## config.mk

```make
export PLATFORM = ihp-sg13g2
export DESIGN_NAME = fabric_boot_sequencer
export DESIGN_NICKNAME = d
export VERILOG_FILES = /design/src/rtl/fabric_boot_pkg.sv /design/src/rtl/fabric_boot_sequencer.sv
export SDC_FILE = /design/constraint.sdc
export NUM_CORES = 1
export LEC_CHECK = 0
export BUFFER_PORTS_ARGS = -buffer_cell sg13g2_buf_4
export CAP_MARGIN = 20
export CORE_MARGIN = 25
export CORE_UTILIZATION = 35
export DETAILED_ROUTE_END_ITERATION = 7
export GPL_TIMING_DRIVEN = 0
export SLEW_MARGIN = 20
export SYNTH_ARGS = -nofsm -noshare
export SYNTH_HDL_FRONTEND = slang
export SYNTH_SLANG_ARGS = --single-unit
```

## constraint.sdc

```tcl
create_clock -name clk_i -period 1.9 [get_ports clk_i]
set_input_delay 0.19 -clock clk_i [delete_from_list [all_inputs] [get_ports clk_i]]
set_output_delay 0.19 -clock clk_i [all_outputs]
set_load 0.01 [all_outputs]
```

## src/rtl/fabric_boot_pkg.sv

```systemverilog
// Shared types and default constants for the fabric boot sequencer.
package fabric_boot_pkg;

    typedef enum logic [2:0] {
        ST_DELAY    = 3'd0,
        ST_START    = 3'd1,
        ST_LOAD     = 3'd2,
        ST_DONE     = 3'd3,
        ST_RETRY    = 3'd4,
        ST_ERROR    = 3'd5,
        ST_EXTERNAL = 3'd6
    } boot_state_t;

    localparam int unsigned DEF_NUM_SLOTS      = 16;
    localparam int unsigned DEF_STARTUP_DELAY  = 16;
    localparam int unsigned DEF_TIMEOUT_CYCLES = 32'h0004_0000;
    localparam int unsigned DEF_MAX_RETRIES    = 2;
    localparam int unsigned CNT_W              = 32;

endpackage

```

## src/rtl/fabric_boot_sequencer.sv

```systemverilog
// Sequences cold boot, warmboot reloads, timeout retries and golden-slot
// fallback; selects the bitstream source and gates fabric warmboot logic.
module fabric_boot_sequencer
    import fabric_boot_pkg::*;
#(
    parameter int unsigned NUM_SLOTS      = DEF_NUM_SLOTS,
    parameter int unsigned STARTUP_DELAY  = DEF_STARTUP_DELAY,
    parameter int unsigned TIMEOUT_CYCLES = DEF_TIMEOUT_CYCLES,
    parameter int unsigned MAX_RETRIES    = DEF_MAX_RETRIES,
    localparam int unsigned SLOT_W        = $clog2(NUM_SLOTS)
) (
    input  logic              clk_i,
    input  logic              rst_ni,
    input  logic              mode_i,
    input  logic              warmboot_boot_i,
    input  logic [SLOT_W-1:0] warmboot_slot_i,
    input  logic              ctrl_busy_i,
    input  logic              config_busy_i,
    input  logic              config_configured_i,
    output logic              ctrl_start_o,
    output logic [SLOT_W-1:0] ctrl_slot_o,
    output logic              src_sel_o,
    output logic              warmboot_reset_o,
    output logic [SLOT_W-1:0] active_slot_o,
    output logic              boot_error_o
);

    localparam int unsigned RTY_W = (MAX_RETRIES > 0) ? $clog2(MAX_RETRIES + 1) : 1;

    boot_state_t       state_q, state_d;
    logic [CNT_W-1:0]  cnt_q, cnt_d;
    logic [RTY_W-1:0]  rcnt_q, rcnt_d;
    logic [SLOT_W-1:0] slot_d;
    logic [SLOT_W-1:0] active_d;
    logic              seen_q, seen_d;
    logic              wb_q;
    logic              wb_edge;
    logic              load_ok;
    logic              start_d;
    logic              wbr_d;
    logic              err_d;

    // Warmboot rising edge against the registered copy; load completion qualifier.
    assign wb_edge = warmboot_boot_i & ~wb_q;
    assign load_ok = ~ctrl_busy_i & ~config_busy_i & config_configured_i & seen_q;

    // State register; mode_i picks the entry state while reset is held.
    always_ff @(posedge clk_i) begin
        if (!rst_ni) begin
            state_q <= mode_i ? ST_EXTERNAL : ST_DELAY;
        end else begin
            state_q <= state_d;
        end
    end

    // Next-state logic.
    always_comb begin
        state_d = state_q;
        case (state_q)
            ST_DELAY:    if (cnt_q == CNT_W'(STARTUP_DELAY - 1)) state_d = ST_START;
            ST_START:    state_d = ST_LOAD;
            ST_LOAD: begin
                if (load_ok)                                  state_d = ST_DONE;
                else if (cnt_q >= CNT_W'(TIMEOUT_CYCLES))     state_d = ST_RETRY;
            end
            ST_RETRY: begin
                if ((rcnt_q < RTY_W'(MAX_RETRIES)) || (ctrl_slot_o != '0)) state_d = ST_START;
                else                                                       state_d = ST_ERROR;
            end
            ST_DONE:     if (wb_edge) state_d = ST_START;
            ST_ERROR:    state_d = ST_ERROR;
            ST_EXTERNAL: state_d = ST_EXTERNAL;
            default:     state_d = ST_DELAY;
        endcase
    end

    // Next values of counters, slot bookkeeping and registered outputs.
    always_comb begin
        cnt_d    = cnt_q;
        rcnt_d   = rcnt_q;
        slot_d   = ctrl_slot_o;
        active_d = active_slot_o;
        seen_d   = seen_q;
        start_d  = 1'b0;
        err_d    = boot_error_o;
        case (state_q)
            ST_DELAY: begin
                if (state_d == ST_START) cnt_d = '0;
                else                     cnt_d = cnt_q + CNT_W'(1);
            end
            ST_START: begin
                start_d = 1'b1;
                cnt_d   = '0;
                seen_d  = 1'b0;
            end
            ST_LOAD: begin
                if (ctrl_busy_i) seen_d = 1'b1;
                if (cnt_q != '1) cnt_d = cnt_q + CNT_W'(1);
                if (load_ok) begin
                    active_d = ctrl_slot_o;
                    rcnt_d   = '0;
                end
            end
            ST_RETRY: begin
                if (rcnt_q < RTY_W'(MAX_RETRIES)) begin
                    rcnt_d = rcnt_q + RTY_W'(1);
                end else if (ctrl_slot_o != '0) begin
                    slot_d = '0;
                    rcnt_d = '0;
                end
            end
            ST_DONE: begin
                if (wb_edge) slot_d = warmboot_slot_i;
            end
            default: begin
            end
        endcase
        if (state_d == ST_ERROR) err_d = 1'b1;
        case (state_d)
            ST_DONE:     wbr_d = 1'b0;
            ST_EXTERNAL: wbr_d = config_busy_i;
            default:     wbr_d = 1'b1;
        endcase
    end

    // Datapath and output registers; src_sel_o only updates while in reset.
    always_ff @(posedge clk_i) begin
        if (!rst_ni) begin
            cnt_q            <= '0;
            rcnt_q           <= '0;
            seen_q           <= 1'b0;
            wb_q             <= 1'b0;
            ctrl_start_o     <= 1'b0;
            ctrl_slot_o      <= '0;
            active_slot_o    <= '0;
            boot_error_o     <= 1'b0;
            warmboot_reset_o <= 1'b1;
            src_sel_o        <= mode_i;
        end else begin
            cnt_q            <= cnt_d;
            rcnt_q           <= rcnt_d;
            seen_q           <= seen_d;
            wb_q             <= warmboot_boot_i;
            ctrl_start_o     <= start_d;
            ctrl_slot_o      <= slot_d;
            active_slot_o    <= active_d;
            boot_error_o     <= err_d;
            warmboot_reset_o <= wbr_d;
        end
    end

endmodule

```

# Word-level counts from Yosys, hierarchy flattened

Cells that the tools add are included.
W data, S select, Z words.

Memories kept: 0
Bits in read-only memories: 0
Bits in registers: 51
Output and inout port bits: 12
Word-level logic and storage cells: 76
Latch bits: 0
Input port bits: 11
RAM bits: 0

Shift operators: 0
Bitwise gates (word level): 7
Eq/ne operators: 19
Reduce and logical (&&, ||, !) cells: 12
Div/mod/pow operators: 0
Multipliers: 0
Multiplexer cells: 23
Add/subtract/negate cells: 2
Magnitude comparators: 2

Operator list:

| operator                | number |
|---|---|
| $pmux W32 S3            | 1 |
| $mux W32                | 2 |
| $add A32 B1 Y32 const B | 1 |
| $eq A32 B4 Y1 const B   | 1 |
| $ge A32 B19 Y1 const B  | 1 |
| $ne A32 B32 Y1 const B  | 1 |
| $mux W3                 | 7 |
| $pmux W3 S7             | 1 |
| $eq A3 B3 Y1 const B    | 5 |
| $mux W4                 | 3 |
| $ne A2 B2 Y1 const B    | 6 |
| $eq A3 B2 Y1 const B    | 3 |
| $pmux W4 S2             | 1 |
| $eq A3 B1 Y1 const B    | 2 |
| $mux W2                 | 3 |
| $reduce_and A2 Y1       | 3 |
| $reduce_bool A2 Y1      | 3 |
| $and A1 B1 Y1           | 4 |
| $pmux W1 S2             | 2 |
| $pmux W2 S2             | 1 |
| $reduce_and A4 Y1       | 1 |
| $reduce_bool A4 Y1      | 1 |
| $logic_not A3 Y1        | 1 |
| $ne A3 B3 Y1 const B    | 1 |
| other kinds (7)         | 10 |

# Logic depth before layout (Yosys ltp)

Word-level depth: 9
Gate-level depth with buffers: 11
Gate-level depth less buffers: 7

# Least setup slack after synthesis

OpenSTA, ideal clock, no wires.

Path type: register -> register
Start point: reg cnt_q[1]
End point: reg cnt_q[25]
Setup time: 125 ps
Arrival: 1360 ps
Path slack: 415 ps
Path buffers: 4
Data required time: 1775 ps
Cell stages (with the launch flop): 12
Clock period less this slack: 1485 ps
Path through: dfrbpq_1 and4_1 buf_2 and3_1 buf_1 nand4_1 nor3_1 a221oi_1 buf_4 buf_8 a21oi_1 nor3_2

Longest elaborated chain between the ends: 7
Elaborated cells on any way between the ends: 14
Those cells by class: add/sub: 1; order compare: 1; eq/ne: 4; mux: 7; reduce/logical: 1

RTL lines:

| item                     | RTL line                     | text |
|---|---|---|
| start: declaration       | fabric_boot_sequencer.sv:31  | `logic [CNT_W-1:0] cnt_q, cnt_d;` |
| start signal: assignment | fabric_boot_sequencer.sv:140 | `cnt_q <= cnt_d;` |
| $ge A32 B19 Y1           | fabric_boot_sequencer.sv:64  | `else if (cnt_q >= CNT_W'(TIMEOUT_CYCLES)) state_d = ST_RETRY;` |
| $mux W3                  | fabric_boot_sequencer.sv:64  |  |
| $mux W3                  | fabric_boot_sequencer.sv:63  | `if (load_ok) state_d = ST_DONE;` |
| $pmux W3 S7              | fabric_boot_sequencer.sv:59  | `case (state_q)` |
| $eq A3 B1 Y1             | fabric_boot_sequencer.sv:88  | `if (state_d == ST_START) cnt_d = '0;` |
| $mux W32                 | fabric_boot_sequencer.sv:88  |  |
| $pmux W32 S3             | fabric_boot_sequencer.sv:86  | `case (state_q)` |

Parallel ways exist; a longest one is shown, timed or not. The select of a mux whose other input is x is not followed.
A chain may end at the register's enable or synchronous reset.

# Final worst setup path

Start point: reg cnt_q[24]
End point: reg cnt_q[14]

Same word-level chain as after synthesis.

==> flow_summary.json <==
{
  "crit_chain": "nor4_2, nand4_1, a221oi_1, buf_1, nor2b_2, a221oi_1, buf_4, buf_8, buf_8, buf_4, nand3b_1, a21oi_1",
  "drc": 0,
  "clkTransAtPathRegs_ps": 50,
  "place_congestion": 0.463,
  "tightest_slew_ps": 325,
  "rr_endpoint": "cnt_q[14]$_SDFFE_PN0P_",
  "clk_latency_ps": 240,
  "fin_crit_ps": 1840,
  "grtUsageTotal": 0.0526,
  "die-area_mm2": 0.0308,
  "worstPathArrival_ps": 1950,
  "hold_path_class": "in2reg",
  "drive_gt1_frac": 0.157,
  "via_count": 3151,
  "metal2_length_um": 6410,
  "yosysUniqueCellTypes": 33,
  "grt_first_pass_wirelength_um": 18800,
  "ys_ff_latch": 51,
  "grt_pass1_vias": 2873,
  "vdd_drop_max_mv": 4.71,
  "multiInputGateArea_mm2": 0.00273,
  "grt_max_degree": 9,
  "yosysMostFrequentCell": "a21oi_1",
  "cts-root-buf": "buf_4",
  "timing_worst_setup_path_type": "reg2reg",
  "htree_levels": 3,
  "seqCellArea_mm2": 0.00252,
  "drv_slew": 0,
  "worstPathMaxFanout": 8,
  "core_area_mm2": 0.0151,
  "cts.sinks": 51,
  "synth_area_per_cell_um2": 15.3,
  "drv_fanout": 0,
  "firstDrtPassIters": 4,
  "syn_to_final_growth_pct": 26.0,
  "reg2reg_depth": 12,
  "cts_tree": "done",
  "die_y_um": 175,
  "reg2reg_slack_ps": 60,
  "initial_core_util": 0.365,
  "max-cap-violations": 0,
  "io_pins": 23,
  "status": "completed",
  "synthCells": 359,
  "taps": 0,
  "netlist.area_leader.share": 0.454,
  "n_antenna_cell": 0,
  "ant_nets": 0,
  "synth_warnings": 1,
  "portBuffers": 22,
  "wl_metal4_um": 873,
  "wire_per_inst_um": 23.5,
  "clk_path_buf_depth": 2,
  "yosys-top-cells-area": "dfrbpq_1 (45%), a21oi_1 (9.1%), a22oi_1 (5.5%), nand3b_1 (4.4%), and2_1 (3.0%)",
  "fmax_ghz": 0.543,
  "hpwl_um": 8600,
  "grt_antenna_before_repair": 0,
  "p_leak_uw": 0.539,
  "holdPathEnd": "wb_q$_SDFF_PN0_",
  "hold_violations": 0,
  "final_util": 0.459,
  "finalPower_uw": 2290,
  "min_period_over_period": 0.970,
  "n_fill_cell": 922,
  "reg2reg_from": "cnt_q[24]$_SDFFE_PN0P_",
  "yosys-top-cells-count": "a21oi_1 (55), dfrbpq_1 (51), a22oi_1 (28)",
  "synth_ff_type": "dfrbpq_1",
  "whs_path_depth": 2,
  "gr-total-overflow": 0,
  "hp-start": "warmboot_boot_i",
  "totalWireLength_um": 12000,
  "drt-initial-drc-count": 275,
  "num_rows": 32,
  "vias_per_cell": 6.18,
  "setup_viol": 0,
  "required_ps": 2000,
  "startpoint_type": "flip-flop",
  "die_x_um": 175,
  "nets": 518,
  "maxSlewHeadroom": 0.870,
  "syn_area_mm2": 0.00551,
  "synth.largest_area_cell": "dfrbpq_1",
  "metal3WireLength_um": 4630,
  "end_kind": "flip-flop",
  "crit_path_max_incr_delay_ps": 220,
  "power.density_mw_per_mm2": 330,
  "crit_family": "buffers and inverters",
  "critPathBufInv": 5,
  "clock_skew_ps": 6.48,
  "cts-buffers-inserted": 9,
  "ys_seq_area_frac": 0.454,
  "slowest_stage": "a221oi_1"
}
-- layout make-up --
| class | instances | share of cell area |
|---|---|---|
| inverter | 17 | 0.0133 |
| clock buffer | 9 | 0.0188 |
| timing repair buffer | 88 | 0.124 |
| sequential | 51 | 0.363 |
| tie | 51 | 0.0534 |
| multi-input combinational | 269 | 0.394 |
| buffer | 20 | 0.0293 |
| clock inverter | 5 | 0.00392 |
-- logic make-up (layout without fill, tap and decap cells) --
group	after synthesis	count (layout)	synth area share
AOI/OAI and AO/OA	104	104	0.190
and+or+nand+nor	164	164	0.297
muxes	1	1	0.00330
buffers and inverters	38	139	0.0540
DFF	51	51	0.454
other	1	51	0.00132
-- registers in the layout, summed over array words and instances, names as in the netlist --
name,count
ctrl_slot_o,4
warmboot_reset_o,1
boot_error_o,1
wb_q,1
cnt_q,32
src_sel_o,1
state_q,3
rcnt_q,2
ctrl_start_o,1
seen_q,1
active_slot_o,4
-- timing repair --
| action | CTS | global route |
|---|---|---|
| setup endpoints to repair | 29 | 31 |
| pin swaps | 4 | 6 |
| gates cloned | 0 | 0 |
| setup buffers | 20 | 32 |
| resized for setup | 20 | 15 |
| hold buffers | 0 | 0 |
-- layer usage --
metal	up-vias	share of wire	global-route usage
Metal1	1600	-	-
Metal2	1401	0.54	0.142
Metal3	144	0.39	0.0734
Metal4	6	0.073	0.00303
Metal5	-	0.0045	0
-- metrics by stage --
stage                     TNS, ps  instance area [um2]  hold slack (ps)  worst slack, ps  cells
after floorplan                 0                 5870              263              415    409
after global placement          0                 6190              279             93.7    431
after detailed placement    -7730                 6330              284             -414    450
after CTS                   -27.4                 6690             82.7            -16.9    483
after global routing        -80.1                 6940             67.1            -29.2    510
final                           0                 6940             99.0             57.9    510
-- report_power, final --
| part | internal, uW | switching [uW] | total [uW] |
|---|---|---|---|
| registers | 1480 | 14.8 | 1490 |
| logic | 159 | 204 | 363 |
| clock network | 183 | 247 | 430 |
| total | 1820 | 466 | 2290 |
-- cell usage in the layout (no fill, tap or decap), types with 2 or more instances in the layout --
cell      count
nor4_2        5
o21ai_1      10
nor3_2        4
buf_1        65
nor2_2        2
or4_1         2
inv_1        22
buf_8         4
a21o_1        3
dfrbpq_1     39
nand3_1      14
nor3_1       11
and2_1       18
nor4_1        4
nand2_1      22
nor2_1       18
nor2b_1      15
a21oi_2       2
dfrbpq_2     12
and3_1        2
nand3b_1     19
buf_2        13
a22oi_1      28
tiehi        51
a221oi_1      6
and4_1        6
nand4_1      11
a21oi_1      55
buf_4        35
nand2b_1      7
-- how the worst max path moves through the flow --
stage / startpoint / to / slack [ps] / depth (start not counted)
finish: cnt_q[24]$_SDFFE_PN0P_ / cnt_q[14]$_SDFFE_PN0P_ / 60 / 12
global route: cnt_q[24]$_SDFFE_PN0P_ / cnt_q[1]$_SDFFE_PN0P_ / -30 / 12
CTS: cnt_q[27]$_SDFFE_PN0P_ / state_q[1]$_DFF_P_ / -20 / 19
detailed placement: cnt_q[11]$_SDFFE_PN0P_ / cnt_q[6]$_SDFFE_PN0P_ / -410 / 12
global placement: cnt_q[11]$_SDFFE_PN0P_ / cnt_q[25]$_SDFFE_PN0P_ / 90 / 9
floorplan: cnt_q[1]$_SDFFE_PN0P_ / cnt_q[25]$_SDFFE_PN0P_ / 420 / 11
Power figures use the tool's default switching activity.
